--- config.mk ---
export PLATFORM = asap7
export DESIGN_NAME = mem_bus_arbiter
export DESIGN_NICKNAME = d
export VERILOG_FILES = /design/src/rtl/mem_bus_arbiter.sv
export SDC_FILE = /design/constraint.sdc
export NUM_CORES = 1
export LEC_CHECK = 0
export BUFFER_PORTS_ARGS = -buffer_cell BUFx2_ASAP7_75t_R
export CAP_MARGIN = 25
export CORE_ASPECT_RATIO = 1.5
export CORE_MARGIN = 1
export CORE_UTILIZATION = 25
export CORNER = BC
export DETAILED_ROUTE_END_ITERATION = 8
export GPL_ROUTABILITY_DRIVEN = 0
export GPL_TIMING_DRIVEN = 0
export SLEW_MARGIN = 40
export SYNTH_ARGS = -nofsm -noshare
export SYNTH_HDL_FRONTEND = slang
export SYNTH_SLANG_ARGS = --single-unit
--- constraint.sdc ---
# times in ps, capacitances in fF
create_clock -name CLK -period 260 [get_ports CLK]
set_input_delay 78 -clock CLK [delete_from_list [all_inputs] [get_ports CLK]]
set_output_delay 78 -clock CLK [all_outputs]
set_load 2 [all_outputs]
--- src/rtl/mem_bus_arbiter.sv ---
// Two-requester (CPU / host) round-robin arbiter driving a four-phase AS_N/ACK_N
// memory handshake with per-phase timeout and a sticky error flag.
module mem_bus_arbiter #(
  parameter int AW      = 32,
  parameter int DW      = 32,
  parameter int TIMEOUT = 15
) (
  input  logic          CLK,
  input  logic          RESET_N,
  input  logic          CPU_MR,
  input  logic          CPU_MW,
  input  logic [AW-1:0] CPU_ADDR,
  input  logic [DW-1:0] CPU_WDATA,
  output logic          CPU_BUSY,
  input  logic          HOST_RD,
  input  logic          HOST_WR,
  input  logic [AW-1:0] HOST_ADDR,
  input  logic [DW-1:0] HOST_WDATA,
  output logic          HOST_BUSY,
  output logic [DW-1:0] RD_DATA,
  output logic          AS_N,
  output logic          WR_N,
  output logic [AW-1:0] BUS_ADDR,
  output logic [DW-1:0] BUS_WDATA,
  input  logic [DW-1:0] BUS_RDATA,
  input  logic          ACK_N,
  output logic          GNT_CPU,
  output logic          GNT_HOST,
  output logic          BUS_ERR,
  input  logic          ERR_CLR,
  output logic [1:0]    STATE_DBG
);

  // Requester handshake: a request is a level held until the requester sees
  // its BUSY low; BUSY drops for exactly the DONE cycle of its own transaction.
  typedef enum logic [1:0] {IDLE = 2'd0, ASSERT = 2'd1, RELEASE = 2'd2, DONE = 2'd3} state_t;

  state_t     state, state_nxt;
  logic       ack_m, ack_s;
  logic [7:0] cnt;
  logic       last_host;
  logic       req_cpu, req_host, pick_host, grant_wr, grant, timeout;
  logic       cap_rd, err_set;

  assign req_cpu   = CPU_MR | CPU_MW;
  assign req_host  = HOST_RD | HOST_WR;
  // Host wins only when alone or when the CPU had the previous grant.
  assign pick_host = req_host & (~req_cpu | ~last_host);
  assign grant_wr  = pick_host ? (HOST_WR & ~HOST_RD) : (CPU_MW & ~CPU_MR);
  assign timeout   = (cnt == 8'(TIMEOUT - 1));
  assign STATE_DBG = state;
  assign CPU_BUSY  = req_cpu  & ~((state == DONE) & GNT_CPU);
  assign HOST_BUSY = req_host & ~((state == DONE) & GNT_HOST);

  // ACK_N is asynchronous; only the second flop feeds the FSM.
  always_ff @(posedge CLK or negedge RESET_N) begin
    if (!RESET_N) begin
      ack_m <= 1'b1;
      ack_s <= 1'b1;
    end else begin
      ack_m <= ACK_N;
      ack_s <= ack_m;
    end
  end

  always_ff @(posedge CLK or negedge RESET_N) begin
    if (!RESET_N) begin
      state <= IDLE;
      cnt   <= 8'd0;
    end else begin
      state <= state_nxt;
      if (state_nxt != state)
        cnt <= 8'd0;
      else if (state == ASSERT || state == RELEASE)
        cnt <= cnt + 8'd1;
    end
  end

  always_comb begin
    state_nxt = state;
    grant     = 1'b0;
    cap_rd    = 1'b0;
    err_set   = 1'b0;
    case (state)
      IDLE: begin
        if (req_cpu || req_host) begin
          grant     = 1'b1;
          state_nxt = ASSERT;
        end
      end
      ASSERT: begin
        if (!ack_s) begin
          cap_rd    = WR_N;
          state_nxt = RELEASE;
        end else if (timeout) begin
          err_set   = 1'b1;
          state_nxt = RELEASE;
        end
      end
      RELEASE: begin
        if (ack_s) begin
          state_nxt = DONE;
        end else if (timeout) begin
          err_set   = 1'b1;
          state_nxt = DONE;
        end
      end
      DONE:    state_nxt = IDLE;
      default: state_nxt = IDLE;
    endcase
  end

  always_ff @(posedge CLK or negedge RESET_N) begin
    if (!RESET_N) begin
      AS_N      <= 1'b1;
      WR_N      <= 1'b1;
      BUS_ADDR  <= '0;
      BUS_WDATA <= '0;
      RD_DATA   <= '0;
      GNT_CPU   <= 1'b0;
      GNT_HOST  <= 1'b0;
      BUS_ERR   <= 1'b0;
      last_host <= 1'b1;
    end else begin
      AS_N <= (state_nxt != ASSERT);
      if (grant) begin
        GNT_CPU  <= ~pick_host;
        GNT_HOST <= pick_host;
        BUS_ADDR <= pick_host ? HOST_ADDR : CPU_ADDR;
        WR_N     <= ~grant_wr;
        if (grant_wr)
          BUS_WDATA <= pick_host ? HOST_WDATA : CPU_WDATA;
      end
      if (cap_rd)
        RD_DATA <= BUS_RDATA;
      if (state == DONE) begin
        GNT_CPU   <= 1'b0;
        GNT_HOST  <= 1'b0;
        WR_N      <= 1'b1;
        last_host <= GNT_HOST;
      end
      if (err_set)
        BUS_ERR <= 1'b1;
      else if (ERR_CLR)
        BUS_ERR <= 1'b0;
    end
  end

endmodule

--- asap7_excerpts/config.mk ---
# Some lines of asap7/config.mk
# The design's config.mk overrides what is set with ?=.
export DONT_USE_CELLS          = *x1p*_ASAP7* *xp*_ASAP7*
export DONT_USE_CELLS          += SDF* ICG*
export IO_PLACER_H             ?= M4
export IO_PLACER_V             ?= M5
export PLACE_DENSITY ?= 0.60
export MIN_ROUTING_LAYER       ?= M2
export MIN_CLK_ROUTING_LAYER   ?= M4
export MAX_ROUTING_LAYER       ?= M7
--- asap7_excerpts/tech.lef ---
# Some lines of asap7/lef/asap7_tech_1x_201209.lef
LAYER M1
  TYPE ROUTING ;
  DIRECTION VERTICAL ;
  PITCH 0.036 ;
  WIDTH 0.018 ;
END M1
LAYER M2
  TYPE ROUTING ;
  DIRECTION HORIZONTAL ;
  WIDTH 0.018 ;
  PITCH 0.045 0.036 ;
END M2
LAYER M3
  TYPE ROUTING ;
  DIRECTION VERTICAL ;
  PITCH 0.036 ;
  WIDTH 0.018 ;
END M3
LAYER M4
  TYPE ROUTING ;
  DIRECTION HORIZONTAL ;
  PITCH 0.048 ;
  WIDTH 0.024 ;
END M4
LAYER M5
  TYPE ROUTING ;
  DIRECTION VERTICAL ;
  PITCH 0.048 ;
  WIDTH 0.024 ;
END M5
LAYER M6
  TYPE ROUTING ;
  DIRECTION HORIZONTAL ;
  PITCH 0.064 ;
  WIDTH 0.032 ;
END M6
LAYER M7
  TYPE ROUTING ;
  DIRECTION VERTICAL ;
  PITCH 0.064 ;
  WIDTH 0.032 ;
  TYPE ROUTING ;
  DIRECTION VERTICAL ;
END M7
# Some lines of asap7/lef/asap7sc7p5t_28_R_1x_220121a.lef
SITE asap7sc7p5t
  CLASS CORE ;
  SIZE 0.054 BY 0.270 ;
END asap7sc7p5t
--- asap7_excerpts/setRC.tcl ---
# Some lines of asap7/setRC.tcl
# kohm/um and fF/um, for estimates until the routed wires are extracted.
set_layer_rc -layer M2 -resistance 4.62311E-02 -capacitance 1.84542E-01
set_layer_rc -layer M3 -resistance 3.63251E-02 -capacitance 1.53955E-01
set_layer_rc -layer M4 -resistance 2.03083E-02 -capacitance 1.89434E-01
set_layer_rc -layer M5 -resistance 1.93005E-02 -capacitance 1.71593E-01
set_layer_rc -layer M6 -resistance 1.18619E-02 -capacitance 1.76146E-01
set_layer_rc -layer M7 -resistance 1.25311E-02 -capacitance 1.47030E-01
set_wire_rc -signal -resistance 3.23151E-02 -capacitance 1.73323E-01
set_wire_rc -clock -resistance 5.13971E-02 -capacitance 1.44549E-01
--- asap7_excerpts/cells.lib ---
/* Excerpt of the cell library that the flow read, with its values unchanged. Cells: for some kinds
   of gate, the type with the most instances after synthesis (run 1). Some cells of the worst setup
   path after synthesis (run 1) are included. Some of that path's arcs have their delay table, with
   only the index points near the path's slews and loads. Of an arc's conditions, only those that
   set its delay on the path are kept. Units and nominal conditions, the same in each file, are
   given once. Everything else is left out. */
/* asap7/lib/NLDM/asap7sc7p5t_AO_RVT_FF_nldm_211120.lib.gz */
library (asap7sc7p5t_AO_RVT_FF_nldm_211120) {
  delay_model : table_lookup;
  capacitive_load_unit (1,ff);
  leakage_power_unit : "1pW";
  time_unit : "1ps";
  voltage_unit : "1V";
  nom_temperature : 0;
  nom_voltage : 0.77;
  operating_conditions (PVT_0P77V_0C) {
    process : 1;
    temperature : 0;
    voltage : 0.77;
  }
  lu_table_template (delay_template_7x7_x1) {
    variable_1 : input_net_transition;
    variable_2 : total_output_net_capacitance;
  }
  cell (AO221x2_ASAP7_75t_R) {
    area : 0.16038;
    pin (Y) {
      direction : output;
      function : "(A1 * A2) + (B1 * B2) + (C)";
      max_capacitance : 92.16;
      timing () {
        related_pin : "A1";
        timing_sense : positive_unate;
        timing_type : combinational;
        when : "(A2 * B1 * !B2 * !C)";
        cell_fall (delay_template_7x7_x1) {
          index_1 ("5, 10");
          index_2 ("1.44, 2.88, 5.76, 11.52");
          values ( \
            "25.1203, 28.0546, 32.7825, 40.6723", \
            "26.0897, 29.0187, 33.742, 41.6618" \
          );
        }
      }
    }
    pin (A1) {
      direction : input;
      capacitance : 0.523944;
      rise_capacitance : 0.516695;
      fall_capacitance : 0.523944;
    }
    pin (A2) {
      direction : input;
      capacitance : 0.489429;
      rise_capacitance : 0.487333;
      fall_capacitance : 0.489429;
    }
    pin (B1) {
      direction : input;
      capacitance : 0.570629;
      rise_capacitance : 0.570541;
      fall_capacitance : 0.570629;
    }
    pin (B2) {
      direction : input;
      capacitance : 0.537131;
      rise_capacitance : 0.537131;
      fall_capacitance : 0.532441;
    }
    pin (C) {
      direction : input;
      capacitance : 0.533998;
      rise_capacitance : 0.526702;
      fall_capacitance : 0.533998;
    }
  }
  cell (AOI21x1_ASAP7_75t_R) {
    area : 0.11664;
    pin (Y) {
      direction : output;
      function : "(!A1 * !B) + (!A2 * !B)";
      max_capacitance : 23.04;
      timing () {
        related_pin : "B";
        timing_sense : negative_unate;
        timing_type : combinational;
        when : "(A1 * !A2)";
        cell_rise (delay_template_7x7_x1) {
          index_1 ("5, 10, 20");
          index_2 ("0.36, 0.72, 1.44");
          values ( \
            "6.58224, 7.57425, 9.47029", \
            "8.05003, 9.04459, 10.9626", \
            "10.1169, 11.4443, 13.8547" \
          );
        }
      }
    }
    pin (A1) {
      direction : input;
      capacitance : 1.23979;
      rise_capacitance : 1.22328;
      fall_capacitance : 1.23979;
    }
    pin (A2) {
      direction : input;
      capacitance : 1.08977;
      rise_capacitance : 1.08884;
      fall_capacitance : 1.08977;
    }
    pin (B) {
      direction : input;
      capacitance : 1.24162;
      rise_capacitance : 1.24162;
      fall_capacitance : 1.23913;
    }
  }
}
/* asap7/lib/NLDM/asap7sc7p5t_INVBUF_RVT_FF_nldm_220122.lib.gz */
library (asap7sc7p5t_INVBUF_RVT_FF_nldm_211120) {
  lu_table_template (delay_template_7x7_x1) {
    variable_1 : input_net_transition;
    variable_2 : total_output_net_capacitance;
  }
  cell (BUFx6f_ASAP7_75t_R) {
    area : 0.1458;
    pin (Y) {
      direction : output;
      function : "A";
      max_capacitance : 184.32;
      timing () {
        related_pin : "A";
        timing_sense : positive_unate;
        timing_type : combinational;
        cell_fall (delay_template_7x7_x1) {
          index_1 ("10, 20");
          index_2 ("2.88, 5.76");
          values ( \
            "13.3651, 14.9841", \
            "16.4406, 18.0847" \
          );
        }
      }
    }
    pin (A) {
      direction : input;
      capacitance : 1.33316;
      rise_capacitance : 1.33316;
      fall_capacitance : 1.32962;
    }
  }
  cell (INVx1_ASAP7_75t_R) {
    area : 0.04374;
    leakage_power () {
      value : 32.6162;
    }
    pin (Y) {
      direction : output;
      function : "!A";
      max_capacitance : 46.08;
    }
    pin (A) {
      direction : input;
      capacitance : 0.683716;
      rise_capacitance : 0.683678;
      fall_capacitance : 0.683716;
    }
  }
}
/* asap7/lib/NLDM/asap7sc7p5t_OA_RVT_FF_nldm_211120.lib.gz */
library (asap7sc7p5t_OA_RVT_FF_nldm_211120) {
  lu_table_template (delay_template_7x7_x1) {
    variable_1 : input_net_transition;
    variable_2 : total_output_net_capacitance;
  }
  cell (OA211x2_ASAP7_75t_R) {
    area : 0.11664;
    pin (Y) {
      direction : output;
      function : "(A1 * B * C) + (A2 * B * C)";
      max_capacitance : 92.16;
      timing () {
        related_pin : "B";
        timing_sense : positive_unate;
        timing_type : combinational;
        when : "(A1 * A2 * C)";
        cell_fall (delay_template_7x7_x1) {
          index_1 ("5, 10, 20, 40");
          index_2 ("1.44, 2.88, 5.76");
          values ( \
            "25.5709, 28.4498, 33.0229", \
            "27.1545, 30.0301, 34.6137", \
            "30.2822, 33.1619, 37.7473", \
            "37.2423, 40.0897, 44.6696" \
          );
        }
      }
    }
    pin (A1) {
      direction : input;
      capacitance : 0.541166;
      rise_capacitance : 0.536639;
      fall_capacitance : 0.541166;
    }
    pin (A2) {
      direction : input;
      capacitance : 0.570419;
      rise_capacitance : 0.570067;
      fall_capacitance : 0.570419;
    }
    pin (B) {
      direction : input;
      capacitance : 0.437017;
      rise_capacitance : 0.437017;
      fall_capacitance : 0.430291;
    }
    pin (C) {
      direction : input;
      capacitance : 0.447261;
      rise_capacitance : 0.447261;
      fall_capacitance : 0.439142;
    }
  }
}
/* asap7/lib/NLDM/asap7sc7p5t_SIMPLE_RVT_FF_nldm_211120.lib.gz */
library (asap7sc7p5t_SIMPLE_RVT_FF_nldm_250407) {
  lu_table_template (delay_template_7x7) {
    variable_1 : input_net_transition;
    variable_2 : total_output_net_capacitance;
  }
  cell (NAND2x1_ASAP7_75t_R) {
    area : 0.08748;
    cell_leakage_power : 73.0228;
    leakage_power () {
      value : 73.0228;
    }
    pin (Y) {
      direction : output;
      function : "(!A) + (!B)";
      max_capacitance : 46.08;
    }
    pin (A) {
      direction : input;
      capacitance : 1.07898;
      rise_capacitance : 1.07898;
      fall_capacitance : 1.04531;
    }
    pin (B) {
      direction : input;
      capacitance : 1.08055;
      rise_capacitance : 1.07894;
      fall_capacitance : 1.08055;
    }
  }
  cell (OR2x2_ASAP7_75t_R) {
    area : 0.08748;
    pin (Y) {
      direction : output;
      function : "(A) + (B)";
      max_capacitance : 92.16;
      timing () {
        related_pin : "A";
        timing_sense : positive_unate;
        timing_type : combinational;
        cell_fall (delay_template_7x7) {
          index_1 ("5, 10");
          index_2 ("1.44, 2.88");
          values ( \
            "16.6202, 19.0773", \
            "17.8061, 20.2612" \
          );
        }
      }
    }
    pin (A) {
      direction : input;
      capacitance : 0.574119;
      rise_capacitance : 0.561511;
      fall_capacitance : 0.574119;
    }
    pin (B) {
      direction : input;
      capacitance : 0.572042;
      rise_capacitance : 0.572042;
      fall_capacitance : 0.571471;
    }
  }
}
/* asap7/lib/NLDM/asap7sc7p5t_SEQ_RVT_FF_nldm_220123.lib */
library (asap7sc7p5t_SEQ_RVT_FF_nldm_220123) {
  cell (DFFASRHQNx1_ASAP7_75t_R) {
    area : 0.37908;
    leakage_power () {
      value : 190.671;
    }
    pin (QN) {
      direction : output;
      function : "IQN";
      max_capacitance : 46.08;
    }
    pin (CLK) {
      direction : input;
      capacitance : 0.503152;
      rise_capacitance : 0.503152;
      fall_capacitance : 0.502958;
    }
    pin (D) {
      direction : input;
      capacitance : 0.623429;
      rise_capacitance : 0.623429;
      fall_capacitance : 0.620511;
    }
    pin (RESETN) {
      direction : input;
      capacitance : 0.802909;
      rise_capacitance : 0.802909;
      fall_capacitance : 0.800303;
    }
    pin (SETN) {
      direction : input;
      capacitance : 1.16446;
      rise_capacitance : 1.16211;
      fall_capacitance : 1.16446;
    }
    ff (IQN,IQNN) {
      clear : "!SETN";
      clocked_on : "CLK";
      next_state : "!D";
      preset : "!RESETN";
    }
  }
}
## The excerpt's cells in the synthesized netlist (run 1)

Cells by type:

| library cell | count | area of all instances (um^2) |
|---|---|---|
| INVx1 | 145 | 6.342 |
| DFFASRHQNx1 | 114 | 43.215 |
| NAND2x1 | 38 | 3.324 |
| AOI21x1 | 33 | 3.849 |
| OA211x2 | 33 | 3.849 |
| BUFx6f | 5 | 0.729 |
| OR2x2 | 4 | 0.350 |
| AO221x2 | 1 | 0.160 |
| types not in the excerpt (22) | 179 | 19.144 |
| all cells | 552 | 80.963 |

## Cell delays on the worst setup path before layout (run 1)

Ideal clock, no wire load.

- Kind: input to register
- Arrival at the input port: 78.0 ps

Arcs:

| library cell | arc | edges | input slew (ps) | load capacitance (fF) | cell delay (ps) |
|---|---|---|---|---|---|
| OR2x2 | A->Y | fall->fall | 0.0 | 2.77 | 17.7 |
| OA211x2 | B->Y | fall->fall | 11.3 | 1.33 | 27.3 |
| BUFx6f | A->Y | fall->fall | 11.0 | 4.42 | 14.5 |
| AO221x2 | A1->Y | fall->fall | 7.2 | 4.85 | 31.7 |
| BUFx6f | A->Y | fall->fall | 19.1 | 4.30 | 17.0 |
| OA211x2 | B->Y | fall->fall | 7.4 | 1.24 | 25.9 |
| AOI21x1 | B->Y | fall->rise | 10.8 | 0.62 | 9.0 |

- Data arrival time: 221.2 ps
- Data required time: 244.8 ps
- Slack: 23.6 ps

==> results.md, run 1 <==
* Area growth syn-to-layout at 46.71%
* Max-capacitance violation count at 0
* Placed cells at 1101
* Fraction of synthesized cell area in xor and xnor cells at 0.7924%
* Via density at 5.731
* Synth top cells by count: INVx1 (145), DFFASRHQNx1 (114), NAND2x1 (38)
* Core ar. at 320.0 µm²
* Initial cell density of the core at 25.30%
* Largest net degree at the start of global routing at 44
* DR vias at 6505
* Leak at 0.05723 µW
* Final Instance Area at 118.8 µm²
* M4 wire len at 227 µm
* Die Area at 401.3 µm²
* CTS Hold Bufs at 0
* Area leader, netlist: DFFASRHQNx1
* Storage element area at 43.22 µm²
* Die H at 24.04 µm
* Gr ovfl total at 0
* GR Util All Layers at 6.827%
* Mapped Area at 80.96 µm²
* Compound-Gate Fraction of Synth Area at 22.91%
* Routed wire length at 2.233 mm
* FF-to-FF Start: STATE_DBG[0]$_DFF_PN0_
* Status: finished, final reports clean
* CTS tree: built
* Area of the multi-input gates at 28.64 µm²
* Count leader, synth: INVx1
* Placed cell areas at 111.1 µm²
* Layout Skew at 5.555 ps
* Final hold vios at 0
* Clock root buffer master: BUFx8
* Antenna violation net count after detailed routing at 0
* Syn Inst Count at 552
* Pwr dens at 34610 nW/µm²
* CP endpoint kind: primary output
* Fmax at 4008 MHz
* Tmin final at 249.5 ps
* Hold Crit Depth at 1
* First-pass GRT wire length at 3.416 mm
* Unrepaired setup endpoints after global routing: false
* # port buffers at 272
* Max-slew violation count at 0
* Worst-Skew Late Latency at 60 ps
* Top cells by area, synth: DFFASRHQNx1 (53%), INVx1 (7.8%), AO222x2 (6.9%)
* Num CTS Buffers at 17
* # rows at 81
* R2R depth at 9
* Worst Hold End: ack_m$_DFF_PN1_
* M3 wire len at 1.078 mm
* Avg WL per Cell at 1.967 µm
* Seq/Total Area, Yosys at 53.38%
* Post-synthesis async set-or-reset flop share at 100.0%
* Worst r2r dst: BUS_WDATA[22]$_DFFE_PN0P_
* WS Path Type: reg2out
* Clock sink count at 114
* R2r setup slk at 14 ps
* # setup viols final at 0
* TritonRoute pass-1 iters at 3
* Startpoint types: flop
* Worst slew pin tran at 86.81 ps
* Synth Warn # at 1
* Yosys cell types at 30
* Largest family of logic cells by synthesized area: compound AO/OA/AOI/OAI gates
* Max H-tree Level at 4
* CTS clk-pin slew, worst paths at 9 ps
* Maximum vdd drop at 7.060 mV
* IO Pins at 273
* Critical Path RT at 182 ps
* Top FF cell, synth: DFFASRHQNx1
* Nets at 1128
* Residual DRC at 0
* Final cell count without fillers at 1135
* Mean Syn Cell Area at 0.1467 µm²
* Number of global-route vias before repair at 6483
* M2 WL at 729 µm
* Hold Path Class: in2reg
* ANT cells at 0
* Fin Hold WS at 19.02 ps
* Hold wc startpoint: ACK_N
* Synth top area share at 53.38%
* Synthesized flop and latch total at 114
* Period utilization at 95.95%
* Die width at 16.69 µm
* Fin Setup TNS at 0 ps
* Crit path from: STATE_DBG[0]$_DFF_PN0_
* Adder-cell share of the synthesized area at 0%
* Fillers at 1598
* Simple-gate area share of the yosys netlist at 11.56%
* Clock Path Buffers at 2
* CP arrival at 171 ps
* Fraction of layout cells with a size suffix above 1 at 44.30%
* Final HPWL DP at 1.783 mm
* Slew HR at 72.87%
* Iter 0 DRT Violations at 91
* CP Max Fanout at 6
-- cells by family (layout without fill, tap and decap cells) --
logic type,count (synthesis),after routing
AOI/OAI and AO/OA,151,151
DFF,114,114
buffers and inverters,178,486
xor gates and xnor gates,4,4
other,1,114
and+or+nand+nor,104,104
-- metrics by stage --
step                      worst slack (ps)  utilization, %  total power (µW)
after global routing                 3.889           37.11              4271
after detailed placement            -6.743           34.72              3042
after floorplan                      23.63               -              2474
after CTS                            3.212           37.07              4155
after global placement              -27.66           34.51              3035
final                                10.53           37.11              4112
-- how the worst max path moves through the flow --
stage / endpoint / slack, ps / cells past startpoint
after global placement: ack_m$_DFF_PN1_ / -28 / 1
after detailed placement: BUS_WDATA[21]$_DFFE_PN0P_ / -7 / 7
after global routing: HOST_BUSY / 4 / 4
after CTS: HOST_BUSY / 3 / 4
final: HOST_BUSY / 11 / 4
after floorplan: BUS_WDATA[10]$_DFFE_PN0P_ / 24 / 7
-- worst max-delay path, stage by stage (launching register included) --
cell and delay (ps):
DFFASRHQNx1 42, BUFx6f 16, OR2x6 20, OA21x2 17, BUFx2 15
-- layout make-up --
| type | instances | share of cell area [%] |
|---|---|---|
| Tie cell | 114 | 4.198 |
| Buffer | 33 | 2.369 |
| Multi-Input combinational cell | 259 | 24.11 |
| Timing Repair Buffer | 276 | 17.45 |
| Sequential cell | 114 | 36.38 |
| Tap cell | 162 | 3.977 |
| Clock buffer | 26 | 5.769 |
| Inverter | 145 | 5.339 |
| Clock inverter | 6 | 0.4051 |
-- repair_timing --
action                                  in CTS  in global routing
gates cloned                                 0                  0
endpoints found under the setup margin       2                  2
pin swaps                                    0                  0
resized for setup                            1                  0
setup buffers                                1                  1
-- metal layers --
| metal | track usage [%] | share of wire, % | vias to the layer above |
|---|---|---|---|
| M1 | - | - | 2508 |
| M2 | 12.25 | 33 | 3444 |
| M3 | 13.56 | 48 | 387 |
| M4 | 3.719 | 10 | 166 |
| M5 | 4.223 | 8.8 | 0 |
| M6 | 0 | 0 | 0 |
| M7 | 0 | 0 | - |
-- report_power, final --
group,switching (µW),internal [µW],total [µW]
sequential,183,1090,1270
clock,336,754,1090
combinational,887,861,1750
-- registers in the layout, indices dropped and copies added (netlist names) --
| signal | cells |
|---|---|
| WR_N | 1 |
| ack_m | 1 |
| BUS_WDATA | 32 |
| GNT_CPU | 1 |
| last_host | 1 |
| ack_s | 1 |
| RD_DATA | 32 |
| BUS_ADDR | 32 |
| cnt | 8 |
| BUS_ERR | 1 |
| GNT_HOST | 1 |
| AS_N | 1 |
| STATE_DBG | 2 |
-- cell usage in the layout, fill, tap and decap left out, types with 3 or more instances in the layout --
| cell | count |
|---|---|
| AO21x1 | 36 |
| BUFx8 | 5 |
| BUFx16f | 18 |
| AND3x1 | 8 |
| OR3x1 | 4 |
| INVx3 | 4 |
| TIEHIx1 | 114 |
| BUFx12 | 3 |
| BUFx6f | 6 |
| XOR2x2 | 3 |
| OR2x2 | 3 |
| NAND2x1 | 38 |
| AND2x2 | 9 |
| OAI21x1 | 5 |
| AND4x1 | 3 |
| INVx1 | 145 |
| OA211x2 | 33 |
| AOI21x1 | 33 |
| OA21x2 | 6 |
| AO222x2 | 32 |
| OR5x1 | 3 |
| BUFx3 | 4 |
| BUFx2 | 298 |
| DFFASRHQNx1 | 114 |
| NOR2x1 | 33 |
Power figures use the tool's default switching activity.
==> inputs of run 2 (changes only) <==
--- a/config.mk
+++ b/config.mk
@@ -14,6 +14,7 @@
 export DETAILED_ROUTE_END_ITERATION = 8
 export GPL_ROUTABILITY_DRIVEN = 0
 export GPL_TIMING_DRIVEN = 0
+export RECOVER_POWER = 25
 export SLEW_MARGIN = 40
 export SYNTH_ARGS = -nofsm -noshare
 export SYNTH_HDL_FRONTEND = slang
==> results.md, run 2 (synthesis gave the netlist of run 1 again) <==
* CP arrival at 172 ps
* Slew HR at 49.91%
* Layout Skew at 5.545 ps
* Residual DRC at 0
* Commonest non-fill, non-tap cell in the layout: BUFx2
* Fin Setup TNS at 0 ps
* CP Max Fanout at 6
* Final Instance Area at 118.3 µm²
* M4 wire len at 230 µm
* Status: finished, final reports clean
* Worst Hold End: ack_m$_DFF_PN1_
* Fin Hold WS at 19.00 ps
* Fraction of layout cells with a size suffix above 1 at 44.30%
* First-pass GRT wire length at 3.416 mm
* R2R depth at 9
* Max-slew violation count at 0
* CTS tree: built
* Unrepaired setup endpoints after global routing: false
* Final hold vios at 0
* Worst slew pin tran at 160.3 ps
* # setup viols final at 0
* Tmin final at 249.5 ps
* Gr ovfl total at 0
* TritonRoute pass-1 iters at 5
* Biggest regs: BUS_ADDR: 32 flops, BUS_WDATA: 32 flops, RD_DATA: 32 flops
* Avg WL per Cell at 1.971 µm
* Die Area at 401.3 µm²
* Area growth syn-to-layout at 46.06%
* Hold Path Class: in2reg
* M2 WL at 728 µm
* Core ar. at 320.0 µm²
* # port buffers at 272
* Hold Crit Depth at 1
* Most frequent cells in the layout: BUFx2 (301), INVx1 (145), DFFASRHQNx1 (114), TIEHIx1 (114), NAND2x1 (38)
* Number of global-route vias before repair at 6483
* Nets at 1128
* Initial cell density of the core at 25.30%
* Top sig layer: M5
* Final HPWL DP at 1.783 mm
* Critical Path RT at 182 ps
* Placed cell areas at 111.1 µm²
* Startpoint types: flop
* GR Util All Layers at 6.827%
* Placed cells at 1101
* Routed wire length at 2.237 mm
* Final cell count without fillers at 1135
* Leak at 0.05664 µW
* Die H at 24.04 µm
* FF-to-FF Start: STATE_DBG[0]$_DFF_PN0_
* Clock root buffer master: BUFx8
* WS Path Type: reg2out
* Maximum vdd drop at 7.061 mV
* CP endpoint kind: primary output
* Max H-tree Level at 4
* Via density at 5.756
* Worst-Skew Late Latency at 60 ps
* Pwr dens at 34750 nW/µm²
* Num CTS Buffers at 17
* Die width at 16.69 µm
* Period utilization at 95.97%
* M3 wire len at 1.079 mm
* ANT cells at 0
* CTS clk-pin slew, worst paths at 9 ps
* Clock sink count at 114
* Fmax at 4008 MHz
* Iter 0 DRT Violations at 83
* # rows at 81
* Clock Path Buffers at 2
* IO Pins at 273
* Worst r2r dst: BUS_WDATA[4]$_DFFE_PN0P_
* Max-capacitance violation count at 0
* R2r setup slk at 14 ps
* Largest net degree at the start of global routing at 44
* Antenna violation net count after detailed routing at 0
* DR vias at 6533
* Total power draw at 4109 µW
* Hold wc startpoint: ACK_N
-- run 2: layout make-up --
cell class	instances	area, µm²
clock buffer	26	6.853
clock inverter	6	0.4811
fill	1598	201.8
multi-input combinational	259	28.64
timing repair buffer	276	20.21
inverter	145	6.342
tie	114	4.986
buffer	33	2.814
tap	162	4.724
sequential	114	43.22
-- run 2: stage by stage --
stage,utilization [%],setup slack [ps]
3_5_place_dp,34.72,-6.743
4_1_cts,37.07,3.212
6_report,36.95,10.48
3_3_place_gp,34.51,-27.66
2_1_floorplan,-,23.63
5_1_grt,36.95,3.889
-- run 2: worst max-delay path by stage --
stage	from	to	cells after the start
after floorplan	CPU_MR	BUS_WDATA[10]$_DFFE_PN0P_	7
after global placement	RESET_N	ack_m$_DFF_PN1_	1
after detailed placement	CPU_MR	BUS_WDATA[21]$_DFFE_PN0P_	7
after CTS	STATE_DBG[0]$_DFF_PN0_	HOST_BUSY	4
after global routing	STATE_DBG[0]$_DFF_PN0_	HOST_BUSY	4
final	STATE_DBG[0]$_DFF_PN0_	HOST_BUSY	4
-- run 2: worst max-delay path, stage by stage (launching register included) --
cell	delay [ps]
DFFASRHQNx1	42
BUFx6f	16
OR2x6	20
OA21x2	17
BUFx2	15
-- run 2: timing repair --
item                                    CTS  global route
gates resized for setup                   1             0
endpoints found under the setup margin    2             2
setup buffers                             1             1
hold buffers                              0             0
-- run 2: report_power, final --
group          internal (µW)  switching (µW)  leakage (µW)  total (µW)
sequential              1090             183        0.0133        1270
clock                    754             336       0.00709        1090
combinational            857             887        0.0363        1740
-- run 2: routing by layer --
metal,GRT usage (%),vias up
M5,4.223,0
M2,12.25,3451
M6,0,0
M3,13.56,405
M1,-,2508
M4,3.719,169
M7,0,-
==> inputs of run 3 (changes only) <==
--- a/config.mk
+++ b/config.mk
@@ -5,15 +5,16 @@
 export SDC_FILE = /design/constraint.sdc
 export NUM_CORES = 1
 export LEC_CHECK = 0
-export BUFFER_PORTS_ARGS = -buffer_cell BUFx2_ASAP7_75t_R
 export CAP_MARGIN = 25
 export CORE_ASPECT_RATIO = 1.5
 export CORE_MARGIN = 1
 export CORE_UTILIZATION = 25
 export CORNER = BC
 export DETAILED_ROUTE_END_ITERATION = 8
+export DONT_BUFFER_PORTS = 1
 export GPL_ROUTABILITY_DRIVEN = 0
 export GPL_TIMING_DRIVEN = 0
+export PLACE_DENSITY = 0.51
 export RECOVER_POWER = 25
 export SLEW_MARGIN = 40
 export SYNTH_ARGS = -nofsm -noshare
==> results.md, run 3 (synthesis gave the netlist of run 1 again) <==
* Status: finished with violations
* Failing checks: max-capacitance violations, max-slew violations
* Storage element area at 43.22 µm²
* Clock root buffer master: BUFx8
* CTS Hold Bufs at 0
* Slew HR at -26.36%
* Final HPWL DP at 1.631 mm
* Gr ovfl total at 0
* ANT cells at 0
* Num CTS Buffers at 17
* Most frequent cells in the layout: INVx1 (145), DFFASRHQNx1 (114), TIEHIx1 (114)
* M4 wire len at 275 µm
* Period utilization at 95.10%
* CP endpoint kind: primary output
* Fillers at 1492
* Fmax at 4044 MHz
* Tmin final at 247.3 ps
* Biggest regs: BUS_ADDR: 32 flops, BUS_WDATA: 32 flops, RD_DATA: 32 flops
* Worst-Skew Late Latency at 59 ps
* Layout Skew at 4.230 ps
* Final Core Density at 30.59%
* # setup viols final at 0
* Routed wire length at 2.144 mm
* Area of the multi-input gates at 28.55 µm²
* Pwr dens at 37900 nW/µm²
* Fraction of layout cells with a size suffix above 1 at 22.46%
* Number of global-route vias before repair at 5431
* Critical Path RT at 182 ps
* Max H-tree Level at 4
* Nets at 854
* Antenna violation net count after detailed routing at 0
* Largest net degree at the start of global routing at 115
* PostCTS Resize Cnt at 0
* Hold Path Class: in2reg
* Area growth syn-to-layout at 20.91%
* CP arrival at 169 ps
* Clock Path Buffers at 2
* Die Area at 401.3 µm²
* Die H at 24.04 µm
* Max-slew violation count at 112
* IO Pins at 273
* CP Max Fanout at 6
* Fin Hold WS at 7.808 ps
* Maximum vdd drop at 7.095 mV
* GR Util All Layers at 6.424%
* DR vias at 5466
* CTS clk-pin slew, worst paths at 9 ps
* Worst slew pin tran at 404.3 ps
* Leak at 0.04387 µW
* Unrepaired setup endpoints after global routing: false
* CTS tree: built
* Die width at 16.69 µm
* Via density at 6.348
* Post-CTS setup buffer count at 0
* First-pass GRT wire length at 3.123 mm
* Initial cell density of the core at 25.30%
* M2 WL at 696 µm
* Commonest non-fill, non-tap cell in the layout: INVx1
* Iter 0 DRT Violations at 115
* WS Path Type: reg2out
* Final hold vios at 0
* M3 wire len at 965 µm
* Clock sink count at 114
* # port buffers at 0
* Startpoint types: flop
* Avg WL per Cell at 2.490 µm
* Core ar. at 320.0 µm²
* # rows at 81
* Residual DRC at 0
* Fin Setup TNS at 0 ps
* Max-capacitance violation count at 1
* TritonRoute pass-1 iters at 3
==> run 3: path summary, 6_finish.rpt <==
path,start,to,slack (ps),cells after the start
max in group asynchronous,RESET_N,last_host$_DFFE_PN1P_,26,1
worst min-delay path,ACK_N,ack_m$_DFF_PN1_,8,0
worst max-delay path,STATE_DBG[1]$_DFF_PN0_,CPU_BUSY,13,2
min in group asynchronous,RESET_N,cnt[5]$_DFFE_PN0P_,12,1
worst min register to register,ack_m$_DFF_PN1_,ack_s$_DFF_PN1_,31,1
worst max register to register,STATE_DBG[1]$_DFF_PN0_,BUS_WDATA[30]$_DFFE_PN0P_,18,7
==> run 3: report_power, final <==
part / internal [µW] / switching [µW]
Sequential: 1090 / 188
Combinational: 567 / 797
Clock: 708 / 356
==> run 3: worst max-delay path: stages, from the launching register on <==
cell and delay (ps):
DFFASRHQNx1 57, OR2x2 29, OA21x2 23
==> run 3: cell type report <==
type | instances | area share [%]
clock buffer | 22 | 6.390
inverter | 145 | 6.479
multi-input combinational | 259 | 29.16
tap | 162 | 4.826
buffer | 33 | 2.875
sequential | 114 | 44.15
clock inverter | 10 | 0.8788
tie | 114 | 5.094
timing repair buffer | 2 | 0.1489
==> run 3: metal layers <==
| metal | vias to the layer above | global-route usage (%) | share of wire (%) |
|---|---|---|---|
| M1 | 1960 | - | - |
| M2 | 2930 | 11.50 | 32 |
| M3 | 418 | 11.88 | 45 |
| M4 | 158 | 4.506 | 13 |
| M5 | 0 | 4.163 | 9.7 |
| M6 | 0 | 0 | 0 |
| M7 | - | 0 | 0 |
==> run 3: per-stage QoR <==
step           setup WS [ps]  std cells  total power (µW)  cell area [µm²]
2_1_floorplan          23.63        665              2474            85.91
3_3_place_gp           8.770        827              2657            90.63
3_5_place_dp           8.730        827              2665            90.63
4_1_cts                8.605        859              3742            97.74
5_1_grt                5.327        861              3857            97.89
6_report               12.74        861              3710            97.89
